<file path="config.mk">
export PLATFORM = asap7
export DESIGN_NAME = time_keeper
export DESIGN_NICKNAME = d
export VERILOG_FILES = /design/src/rtl/time_keeper.sv
export SDC_FILE = /design/constraint.sdc
export NUM_CORES = 1
export LEC_CHECK = 0
export ABC_AREA = 1
export BUFFER_PORTS_ARGS = -buffer_cell BUFx2_ASAP7_75t_R
export CORE_MARGIN = 0.5
export CORE_UTILIZATION = 40
export CORNER = BC
export CTS_BUF_LIST = BUFx16f_ASAP7_75t_R
export DETAILED_ROUTE_END_ITERATION = 8
export PLACE_DENSITY = 0.72
export SLEW_MARGIN = 0
export SYNTH_ARGS = -nofsm -noshare
export SYNTH_HDL_FRONTEND = slang
export SYNTH_SLANG_ARGS = --single-unit
export TNS_END_PERCENT = 5
</file>
<file path="constraint.sdc">
# times in ps, capacitances in fF
create_clock -name CLK -period 260 [get_ports CLK]
set_clock_uncertainty 20 [all_clocks]
set_input_delay 78 -clock CLK [delete_from_list [all_inputs] [get_ports CLK]]
set_output_delay 78 -clock CLK [all_outputs]
set_load 5 [all_outputs]
</file>
<file path="src/rtl/time_keeper.sv">
// time_keeper: BCD hh:mm:ss clock with a run-mode prescaler, an edit mode
// that increments one field at a time without carry, and a blink mask that
// flashes the field being edited.
module time_keeper #(
  parameter int unsigned CLK_DIV   = 26214400,
  parameter int unsigned BLINK_DIV = 13107200
) (
  input  logic       CLK,
  input  logic       RST,
  input  logic       Editing,
  input  logic [2:0] Digit,
  input  logic       IncrementDigit,
  output logic [3:0] HourT,
  output logic [3:0] HourU,
  output logic [3:0] MinT,
  output logic [3:0] MinU,
  output logic [3:0] SecT,
  output logic [3:0] SecU,
  output logic       SecondTick,
  output logic [2:0] Blank
);

  localparam int PW = (CLK_DIV > 2) ? $clog2(CLK_DIV) : 1;
  localparam int BW = (BLINK_DIV > 1) ? $clog2(BLINK_DIV) : 1;
  localparam logic [PW-1:0] PRE_LAST   = PW'(CLK_DIV - 1);
  localparam logic [BW-1:0] BLINK_LAST = BW'(BLINK_DIV - 1);

  logic [PW-1:0] pre_reg;
  logic [BW-1:0] bcnt_reg;
  logic          phase_reg;
  logic [7:0]    sec_reg, min_reg, hour_reg;
  logic [7:0]    sec_next, min_next, hour_next;
  logic          tick_reg;
  logic [2:0]    blank_reg;
  logic          tick;
  logic          inc_ok;

  // Increment a two-digit BCD value, wrapping to 00 after 'last'.
  function automatic logic [7:0] bcd_inc(input logic [7:0] v, input logic [7:0] last);
    logic [7:0] r;
    if (v == last)
      r = 8'h00;
    else if (v[3:0] == 4'd9)
      r = {v[7:4] + 4'd1, 4'd0};
    else
      r = {v[7:4], v[3:0] + 4'd1};
    return r;
  endfunction

  // A tick can only happen in run mode, so it never races an edit.
  assign tick   = !Editing && (pre_reg == PRE_LAST);
  assign inc_ok = Editing && IncrementDigit &&
                  ((Digit == 3'b001) || (Digit == 3'b010) || (Digit == 3'b100));

  // Prescaler: free-runs in run mode, parked at 0 while editing.
  always_ff @(posedge CLK or posedge RST) begin
    if (RST)
      pre_reg <= '0;
    else if (Editing || tick)
      pre_reg <= '0;
    else
      pre_reg <= pre_reg + 1'b1;
  end

  // Next-time logic: cascaded carry on tick, isolated field wrap on edit.
  always_comb begin
    sec_next  = sec_reg;
    min_next  = min_reg;
    hour_next = hour_reg;
    if (tick) begin
      sec_next = bcd_inc(sec_reg, 8'h59);
      if (sec_reg == 8'h59) begin
        min_next = bcd_inc(min_reg, 8'h59);
        if (min_reg == 8'h59)
          hour_next = bcd_inc(hour_reg, 8'h23);
      end
    end else if (inc_ok) begin
      case (Digit)
        3'b001:  sec_next  = bcd_inc(sec_reg, 8'h59);
        3'b010:  min_next  = bcd_inc(min_reg, 8'h59);
        3'b100:  hour_next = bcd_inc(hour_reg, 8'h23);
        default: ;
      endcase
    end
  end

  // Time registers and the registered second pulse.
  always_ff @(posedge CLK or posedge RST) begin
    if (RST) begin
      sec_reg  <= 8'h00;
      min_reg  <= 8'h00;
      hour_reg <= 8'h00;
      tick_reg <= 1'b0;
    end else begin
      sec_reg  <= sec_next;
      min_reg  <= min_next;
      hour_reg <= hour_next;
      tick_reg <= tick;
    end
  end

  // Blink phase: runs only in edit mode; a press restarts it so the field shows.
  always_ff @(posedge CLK or posedge RST) begin
    if (RST) begin
      bcnt_reg  <= '0;
      phase_reg <= 1'b0;
    end else if (!Editing || IncrementDigit) begin
      bcnt_reg  <= '0;
      phase_reg <= 1'b0;
    end else if (bcnt_reg == BLINK_LAST) begin
      bcnt_reg  <= '0;
      phase_reg <= ~phase_reg;
    end else begin
      bcnt_reg <= bcnt_reg + 1'b1;
    end
  end

  // Registered blank mask for the selected field during the off phase.
  always_ff @(posedge CLK or posedge RST) begin
    if (RST)
      blank_reg <= 3'b000;
    else if (Editing)
      blank_reg <= Digit & {3{phase_reg}};
    else
      blank_reg <= 3'b000;
  end

  assign HourT      = hour_reg[7:4];
  assign HourU      = hour_reg[3:0];
  assign MinT       = min_reg[7:4];
  assign MinU       = min_reg[3:0];
  assign SecT       = sec_reg[7:4];
  assign SecU       = sec_reg[3:0];
  assign SecondTick = tick_reg;
  assign Blank      = blank_reg;

endmodule

</file>
==> flow_metrics.env, run 1 <==
export IMPL_wl_per_cell_um=1.52
export IMPL_pre_cts_ws_ps=-4.68
export IMPL_worstPathRequired_ps=262
export IMPL_ant_nets=0
export IMPL_setup_viol=0
export IMPL_cts_hold_buf=0
export IMPL_filler_cell_count=796
export IMPL_cts_buffers=9
export IMPL_leakage_nw=39.3
export IMPL_overflow=0
export IMPL_crit_chain="NOR2x2 > NAND2x2 > INVx1 > NAND3x2 > NOR2x2 > AOI21x1 > INVx1 > NAND2x2 > NOR2x1 > OAI21x1"
export IMPL_reg2reg_slack_ps=12
export IMPL_critPathLaunchType="register"
export IMPL_post_cts_setup_buffer_count=0
export IMPL_io_buffers=34
export IMPL_area_delta_synth_final_pct=19.5
export IMPL_peakVddDrop_v=0.00432
export IMPL_core_area_um2=162
export IMPL_num_rows=47
export IMPL_hpwl_um=828
export IMPL_fin_ws_ps=12.2
export IMPL_fmax_ghz=4.04
export IMPL_arrival_ps=249
export IMPL_initial_core_util_pct=40.8
export IMPL_tightestPinTransition_ps=114
export IMPL_grt_max_degree=46
export IMPL_fp_dieArea_um2=192
export IMPL_fin_crit_ps=248
export IMPL_drt_wl_total_mm=1.09
export IMPL_crit_path_end_kind="register"
export IMPL_grt_usage_pct=7.57
export IMPL_synth_top_area_share_pct=44.6
export IMPL_syn_area_per_cell_um2=0.136
export IMPL_holdPathEnd="bcnt_reg[9]$_DFF_PP0_"
export IMPL_p_per_area_mw_per_mm2=14900
export IMPL_finalPower_mw=1.18
export IMPL_clkTransAtPathRegs_ps=9
export IMPL_first_global_vias=4279
export IMPL_r2r_end="hour_reg[1]$_DFFE_PP0P_"
export IMPL_largest_reg_flops=25
export IMPL_hold_start="bcnt_reg[9]$_DFF_PP0_"
export IMPL_crit_type="reg -> reg"
export IMPL_grt_pass1_wl_mm=1.91
export IMPL_slowest_delay_ps=53
export IMPL_maxSlewHeadroom_pct=64.3
export IMPL_holdCritPathClass="reg -> reg"
export IMPL_max_cap_violations=0
export IMPL_hold_path_depth=1
export IMPL_clockBufferDepth=2
export IMPL_io_pins=35
export IMPL_cts_sinks=78
export IMPL_final_common_cell="INVx1"
export IMPL_clk_latency_ps=41
export IMPL_htreeDepth=3
export IMPL_dpl_cell_area_um2=75.8
export IMPL_cts_resized=0
export IMPL_place_congestion=0.551
export IMPL_reg2reg_from="pre_reg[16]$_DFF_PP0_"
export IMPL_cts_tree="done"
export IMPL_path_max_fanout=5
export IMPL_drive_gt1_share_pct=23.5
export IMPL_nets=623
export IMPL_syn_inst=486
export IMPL_rsz0062_at_grt="false"
export IMPL_drt_iter0_drc=107
export IMPL_die_y_um=13.9
export IMPL_drc=0
export IMPL_postLayoutCellArea_um2=79.2
export IMPL_syn_area_um2=66.3
export IMPL_synth_seq_cells=78
export IMPL_synthTopCellsByArea="DFFASRHQNx1 45%, NOR2x1 7.8%, NAND2x1 6.9%, AND3x1 6.5%, INVx1 5.4%"
export IMPL_yosysWarnings=1
export IMPL_diodes=0
export IMPL_finalHoldViolations=0
export IMPL_cts_root_buf="BUFx16f"
export IMPL_slew_violations=0
export IMPL_final_cell_mix="81 x INVx1, 78 x DFFASRHQNx1, 78 x TIEHIx1"
export IMPL_outcome="complete, no violations"
export IMPL_seq_area_frac_synth_pct=44.6
export IMPL_synth_cell_types=32
export IMPL_synth_largest_area_cell="DFFASRHQNx1"
export IMPL_chipWidth_um=13.9
export IMPL_slowest_stage="DFFASRHQNx1"
export IMPL_finalCritPeriodShare_pct=95.3
export IMPL_reg2regPathDepth=10
export IMPL_vias_per_cell=6.10
export IMPL_dr_pass1_iters=3
export IMPL_routed_via_count=4362
logic make-up (layout without fill, tap and decap cells):
family,after synthesis,in the layout,synth area share [%]
AO/OA/AOI/OAI,67,67,10.4
XOR/XNOR,19,19,4.62
buffers and inverters,96,154,7.00
flip-flops,78,78,44.6
other,1,78,0.0660
AND/OR/NAND/NOR,225,225,33.3
synthesized netlist by cell type:
| master | n |
|---|---|
| OR2x4 | 1 |
| DFFASRHQNx1 | 78 |
| NAND2x1 | 52 |
| OA211x2 | 1 |
| OA21x2 | 12 |
| NOR2x1 | 59 |
| BUFx2 | 4 |
| INVx2 | 6 |
| AND4x1 | 3 |
| AO21x1 | 25 |
| BUFx3 | 3 |
| AOI21x1 | 11 |
| NOR3x1 | 5 |
| TIEHIx1 | 1 |
| NAND3x1 | 6 |
| OR3x1 | 2 |
| NAND3x2 | 1 |
| AO21x2 | 1 |
| NAND2x2 | 8 |
| OR4x2 | 3 |
| XNOR2x2 | 1 |
| AND5x1 | 3 |
| OAI21x1 | 17 |
| AND3x1 | 49 |
| OR4x1 | 4 |
| OR5x1 | 1 |
| XOR2x1 | 1 |
| XOR2x2 | 17 |
| AND2x2 | 18 |
| NOR2x2 | 10 |
| INVx1 | 82 |
| BUFx6f | 1 |
worst max-delay path, delay by kind of cell (launching register included):
kind	cells	cell delay [ps]
simple gates	6	97
buf+inv	2	30
flops	1	53
compound gates	2	27
through the flow:
stage                     hold WS, ps  instances  util [%]  setup TNS, ps
after floorplan                  18.5        563         -              0
after global placement           19.6        699      46.7          -6.00
after detailed placement         20.7        699      46.7          -21.9
after CTS                        20.9        715      48.8              0
after global routing             22.6        715      48.8              0
final                            20.7        715      48.8              0
how the worst max path moves through the flow:
stage                               start                 endpoint  slack, ps  cells after the start
floorplan                         Editing   min_reg[4]$_DFFE_PP0P_          2                     10
global placement                  Editing  hour_reg[1]$_DFFE_PP0P_         -2                     11
detailed placement                Editing  hour_reg[1]$_DFFE_PP0P_         -5                     11
CTS                  pre_reg[0]$_DFF_PP0_  hour_reg[1]$_DFFE_PP0P_         12                     10
global route         pre_reg[0]$_DFF_PP0_  hour_reg[1]$_DFFE_PP0P_          2                     10
finish              pre_reg[16]$_DFF_PP0_  hour_reg[1]$_DFFE_PP0P_         12                     10
power by group:
group	switching, mW	total (mW)	leakage (nW)	internal [mW]
clock network	0.204	0.530	3.28	0.326
logic	0.172	0.283	28.0	0.111
registers	0.0420	0.367	8.05	0.325
final cells by class:
cell class,count,area [µm²],share of cell area [%]
tie,78,3.41,4.31
sequential,78,29.6,37.3
multi-input combinational,311,32.0,40.4
tap,94,2.74,3.46
inverter,88,3.97,5.01
clock inverter,7,0.510,0.644
clock buffer,9,2.89,3.64
timing repair buffer,50,4.11,5.19
routing by layer:
layer	wire (µm)	track usage [%]
M7	0	0
M6	0	0
M5	38	3.15
M4	73	1.64
M3	564	15.3
M2	409	17.1
Note: power is estimated with default switching activity, not from simulation.
==> inputs of run 2 (changes only) <==
ABC_AREA = default   (was 1)
==> flow_metrics.env, run 2 <==
export IMPL_cts_hold_buf=0
export IMPL_cts_tree="done"
export IMPL_io_pins=35
export IMPL_hold_slack_ps=28.0
export IMPL_path_buf_inv=1
export IMPL_core_area_um2=142
export IMPL_yosysWarnings=1
export IMPL_syn_area_per_cell_um2=0.152
export IMPL_crit_path_end_kind="register"
export IMPL_maxSlewHeadroom_pct=79.4
export IMPL_initial_core_util_pct=40.7
export IMPL_largest_reg_flops=25
export IMPL_p_per_area_mw_per_mm2=17100
export IMPL_grt_max_degree=29
export IMPL_finalPower_mw=1.29
export IMPL_io_buffers=34
export IMPL_fin_crit_ps=309
export IMPL_synth_top_area_share_pct=51.0
export IMPL_path_max_fanout=7
export IMPL_clk_latency_ps=38
export IMPL_dr_pass1_iters=3
export IMPL_grt_usage_pct=7.96
export IMPL_finalHoldViolations=0
export IMPL_hpwl_um=760
export IMPL_filler_cell_count=676
export IMPL_syn_area_um2=58.0
export IMPL_fp_dieArea_um2=170
export IMPL_slowest_stage="DFFASRHQNx1"
export IMPL_routed_via_count=4129
export IMPL_outcome="finished with violations"
export IMPL_peakVddDrop_v=0.00576
export IMPL_rsz0062_at_grt="true"
export IMPL_grt_pass1_wl_mm=1.73
export IMPL_drt_wl_total_mm=1.03
export IMPL_synth_seq_cells=78
export IMPL_die_y_um=13.0
export IMPL_vias_per_cell=6.27
export IMPL_overflow=0
export IMPL_ys_flop_type="DFFASRHQNx1"
export IMPL_num_rows=44
export IMPL_nets=573
export IMPL_arrival_ps=312
export IMPL_first_global_vias=3909
export IMPL_cts_root_buf="BUFx16f"
export IMPL_syn_inst=381
export IMPL_chipWidth_um=13.0
export IMPL_slew_violations=0
export IMPL_async_reset_ff_share_pct=100
export IMPL_holdCritPathClass="reg -> reg"
export IMPL_setup_viol=42
export IMPL_ant_nets=0
export IMPL_fmax_ghz=3.23
export IMPL_synthTopCellsByArea="DFFASRHQNx1 51%, AND3x1 7.4%, NAND2x1 5.7%, XNOR2x2 4.1%, INVx1 3.2%"
export IMPL_path_delay_family="simple AND/OR/NAND/NOR gates"
export IMPL_synth_largest_area_cell="DFFASRHQNx1"
export IMPL_multiInputGateArea_um2=25.7
export IMPL_leakage_nw=42.6
export IMPL_tightestPinTransition_ps=66.0
export IMPL_slowest_delay_ps=42
export IMPL_place_congestion=0.554
export IMPL_diodes=0
export IMPL_clkTransAtPathRegs_ps=9
export IMPL_max_cap_violations=0
export IMPL_worstPathRequired_ps=263
export IMPL_critPathMostFrequentCell="OR5x1"
export IMPL_crit_type="reg -> reg"
export IMPL_pre_cts_ws_ps=-47.7
export IMPL_fin_ws_ps=-49.3
export IMPL_synth_cell_types=33
export IMPL_tns_ps=-1361
export IMPL_drive_gt1_share_pct=34.3
export IMPL_final_cell_mix="78 x DFFASRHQNx1, 78 x TIEHIx1, 67 x BUFx3"
export IMPL_finalCritPeriodShare_pct=119
export IMPL_htreeDepth=3
export IMPL_drt_iter0_drc=98
export IMPL_critPathLaunchType="register"
export IMPL_seqCellArea_um2=29.6
export IMPL_wl_per_cell_um=1.56
export IMPL_cts_buffers=9
export IMPL_seq_area_frac_synth_pct=51.0
export IMPL_utilization_pct=53.0
export IMPL_violations="setup timing"
export IMPL_yosys_top_cells_count="78 x DFFASRHQNx1, 49 x AND3x1, 42 x INVx1"
export IMPL_drc=0
export IMPL_cts_sinks=78
export IMPL_area_delta_synth_final_pct=30.2
export IMPL_clockBufferDepth=2
export IMPL_synth_most_common_cell="DFFASRHQNx1"
export IMPL_crit_chain="OR5x2 > OR4x2 > OR5x1 > OR5x1 > BUFx6f > OAI21x1 > AND4x1 > XNOR2x2"
==> run 2: cell count changes after synthesis, sizes merged, moves of 17 or more <==
cell / delta
OR3: +21
NOR2: -59
INV: -45
NAND2: -22
OR2: +17
==> run 2: layout make-up <==
| type | instances | share of cell area [%] |
|---|---|---|
| Multi-Input combinational cell | 250 | 34.0 |
| Clock inverter | 7 | 0.541 |
| Inverter | 43 | 2.53 |
| Tap cell | 88 | 3.40 |
| Sequential cell | 78 | 39.2 |
| Clock buffer | 9 | 3.82 |
| Timing Repair Buffer | 106 | 12.0 |
| Tie cell | 78 | 4.52 |
==> run 2: worst register-to-register path, stage by stage, from the launching register on <==
cell and delay [ps]:
DFFASRHQNx1 42, OR5x2 42, OR4x2 33, OR5x1 30, OR5x1 39, BUFx6f 19
OAI21x1 20, AND4x1 28, XNOR2x2 21
==> run 2: timing repair <==
item	CTS	global route
setup buffers	2	0
pin swaps	25	3
gates resized for setup	5	0
setup endpoints to repair	44	45
==> run 2: metal layers <==
| layer | vias to the layer above | track usage [%] | wire (µm) |
|---|---|---|---|
| M7 | - | 0 | 0 |
| M6 | 0 | 0 | 0 |
| M5 | 0 | 1.95 | 18 |
| M4 | 32 | 3.07 | 87 |
| M3 | 207 | 16.0 | 535 |
| M2 | 2297 | 18.0 | 386 |
| M1 | 1593 | - | - |
==> run 2: logic make-up after synthesis <==
kind of cell / after synthesis / synth area share, %
other: 1 / 0.0754
AOI/OAI and AO/OA: 37 / 7.22
xor gates and xnor gates: 21 / 5.81
DFF: 78 / 51.0
and+or+nand+nor: 192 / 31.0
buffers and inverters: 52 / 4.90
==> run 2: stage by stage <==
stage	cell area [µm²]	cells
final	75.5	659
after floorplan	61.4	458
after detailed placement	71.8	641
after global routing	75.5	659
after CTS	75.5	659
after global placement	71.8	641
==> run 2: path summary, 6_finish.rpt <==
| path | start | to | slack [ps] | cells past startpoint |
|---|---|---|---|---|
| min in group asynchronous | RST | bcnt_reg[8]$_DFF_PP0_ | 31 | 2 |
| worst max register to register | pre_reg[0]$_DFF_PP0_ | hour_reg[7]$_DFFE_PP0P_ | -49 | 8 |
| worst min-delay path | min_reg[6]$_DFFE_PP0P_ | min_reg[6]$_DFFE_PP0P_ | 28 | 1 |
| max in group asynchronous | RST | min_reg[2]$_DFFE_PP0P_ | 134 | 3 |
| worst max-delay path | pre_reg[0]$_DFF_PP0_ | hour_reg[7]$_DFFE_PP0P_ | -49 | 8 |
| worst min register to register | min_reg[6]$_DFFE_PP0P_ | min_reg[6]$_DFFE_PP0P_ | 28 | 1 |
==> run 2: power breakdown <==
group	switching [mW]	internal (mW)	leakage [nW]
clock	0.193	0.322	3.16
sequential	0.0429	0.356	8.18
combinational	0.212	0.168	31.2
total	0.448	0.846	42.6
==> inputs of run 3 (changes only) <==
RECOVER_POWER = 50   (was default)
==> flow_metrics.env, run 3 (synthesis results as in run 2) <==
export IMPL_outcome="finished with violations"
export IMPL_violations="setup timing"
export IMPL_ant_nets=0
export IMPL_fin_ws_ps=-49.6
export IMPL_overflow=0
export IMPL_wl_per_cell_um=1.56
export IMPL_grt_usage_pct=7.96
export IMPL_diodes=0
export IMPL_fin_crit_ps=310
export IMPL_m4WireLength_um=87
export IMPL_max_cap_violations=0
export IMPL_cts_sinks=78
export IMPL_io_buffers=34
export IMPL_initial_core_util_pct=40.7
export IMPL_crit_type="reg -> reg"
export IMPL_drive_gt1_share_pct=34.2
export IMPL_dp_cells=641
export IMPL_maxSlewHeadroom_pct=69.1
export IMPL_final_cell_mix="78 x DFFASRHQNx1, 78 x TIEHIx1, 65 x BUFx3"
export IMPL_setup_viol=42
export IMPL_clk_latency_ps=38
export IMPL_htreeDepth=3
export IMPL_leakage_nw=42.4
export IMPL_chipWidth_um=13.0
export IMPL_filler_cell_count=679
export IMPL_fp_dieArea_um2=170
export IMPL_clockBufferDepth=2
export IMPL_clkTransAtPathRegs_ps=9
export IMPL_path_max_fanout=7
export IMPL_largest_reg_flops=25
export IMPL_nets=573
export IMPL_hpwl_um=760
export IMPL_drt_iter0_drc=99
export IMPL_cts_tree="done"
export IMPL_first_global_vias=3909
export IMPL_area_delta_synth_final_pct=30.0
export IMPL_critPathLaunchType="register"
export IMPL_die_y_um=13.0
export IMPL_tightestPinTransition_ps=98.7
export IMPL_cts_buffers=9
export IMPL_cts_root_buf="BUFx16f"
export IMPL_rsz0062_at_grt="true"
export IMPL_num_rows=44
export IMPL_io_pins=35
export IMPL_routed_via_count=4150
export IMPL_wl_m2_um=386
export IMPL_finalCritPeriodShare_pct=119
export IMPL_grt_max_degree=29
export IMPL_finalHoldViolations=0
export IMPL_drt_wl_total_mm=1.03
export IMPL_hold_slack_ps=27.9
export IMPL_place_congestion=0.554
export IMPL_vias_per_cell=6.30
export IMPL_arrival_ps=312
export IMPL_peakVddDrop_v=0.00576
export IMPL_grt_pass1_wl_mm=1.73
export IMPL_core_area_um2=142
export IMPL_fin_cells=659
export IMPL_holdCritPathClass="reg -> reg"
export IMPL_wl_m3_um=534
export IMPL_drc=0
export IMPL_fmax_ghz=3.23
export IMPL_slew_violations=0
export IMPL_p_per_area_mw_per_mm2=17200
export IMPL_crit_path_end_kind="register"
export IMPL_dr_pass1_iters=3
export IMPL_worstPathRequired_ps=263
## run 3: cell types whose count changed in the layout (fill, tap and decap cells not counted)
cell    before  now
INVx2        7    6
BUFx3       67   65
BUFx2       34   37
BUFx6f       5    4
INVx1       42   43
## run 3: final timing paths
kind | slack (ps) | from | end | cells after the start
setup / recovery | -50 | pre_reg[0]$_DFF_PP0_ | hour_reg[7]$_DFFE_PP0P_ | 8
hold / removal | 28 | min_reg[6]$_DFFE_PP0P_ | min_reg[6]$_DFFE_PP0P_ | 1
setup reg to reg | -50 | pre_reg[0]$_DFF_PP0_ | hour_reg[7]$_DFFE_PP0P_ | 8
hold reg to reg | 28 | min_reg[6]$_DFFE_PP0P_ | min_reg[6]$_DFFE_PP0P_ | 1
max in group asynchronous | 94 | RST | sec_reg[3]$_DFFE_PP0P_ | 3
min in group asynchronous | 41 | RST | bcnt_reg[8]$_DFF_PP0_ | 2
## run 3: what timing repair did
item                                    CTS  global route
endpoints found under the setup margin   44            45
cloned                                    0             0
pin swaps                                25             3
gates resized for setup                   5             0
setup buffers                             2             0
hold buffers                              0             0
## run 3: per-layer routing
metal | share of wire, % | GRT usage (%) | vias to the layer above
M7 | 0 | 0 | -
M2 | 38 | 18.0 | 2312
M4 | 8.5 | 3.07 | 33
M1 | - | - | 1593
M3 | 52 | 16.0 | 212
M5 | 1.8 | 1.95 | 0
M6 | 0 | 0 | 0
## run 3: cell type report
class	count	area (µm²)	area share (%)
Clock buffer	9	2.89	3.83
Clock inverter	7	0.408	0.541
Inverter	43	1.90	2.51
Multi-Input combinational cell	250	25.7	34.1
Sequential cell	78	29.6	39.2
Tap cell	88	2.57	3.40
Tie cell	78	3.41	4.52
Timing Repair Buffer	106	8.97	11.9
## run 3: where the power goes
group          internal (mW)  switching [mW]  leakage, nW
logic                  0.168           0.213         31.1
clock network          0.322           0.193         3.16
registers              0.356          0.0431         8.18
total                  0.845           0.449         42.4
## run 3: critical path, stage by stage, from the launching register on
cell and delay, ps:
DFFASRHQNx1 42, OR5x2 41, OR4x2 33, OR5x1 30
OR5x1 38, BUFx6f 19, OAI21x1 20, AND4x1 28
XNOR2x2 21
## run 3: metrics by stage
| stage | cell area [µm²] | total power [mW] | util (%) | TNS [ps] | setup WS (ps) |
|---|---|---|---|---|---|
| 5_1_grt | 75.4 | 1.33 | 52.9 | -1511 | -54.5 |
| 2_1_floorplan | 61.4 | 0.672 | - | -2547 | -86.3 |
| 6_report | 75.4 | 1.29 | 52.9 | -1353 | -49.6 |
| 3_5_place_dp | 71.8 | 0.781 | 50.4 | -1432 | -47.7 |
| 3_3_place_gp | 71.8 | 0.778 | 50.4 | -1289 | -43.8 |
| 4_1_cts | 75.5 | 1.30 | 53.0 | -1263 | -47.7 |
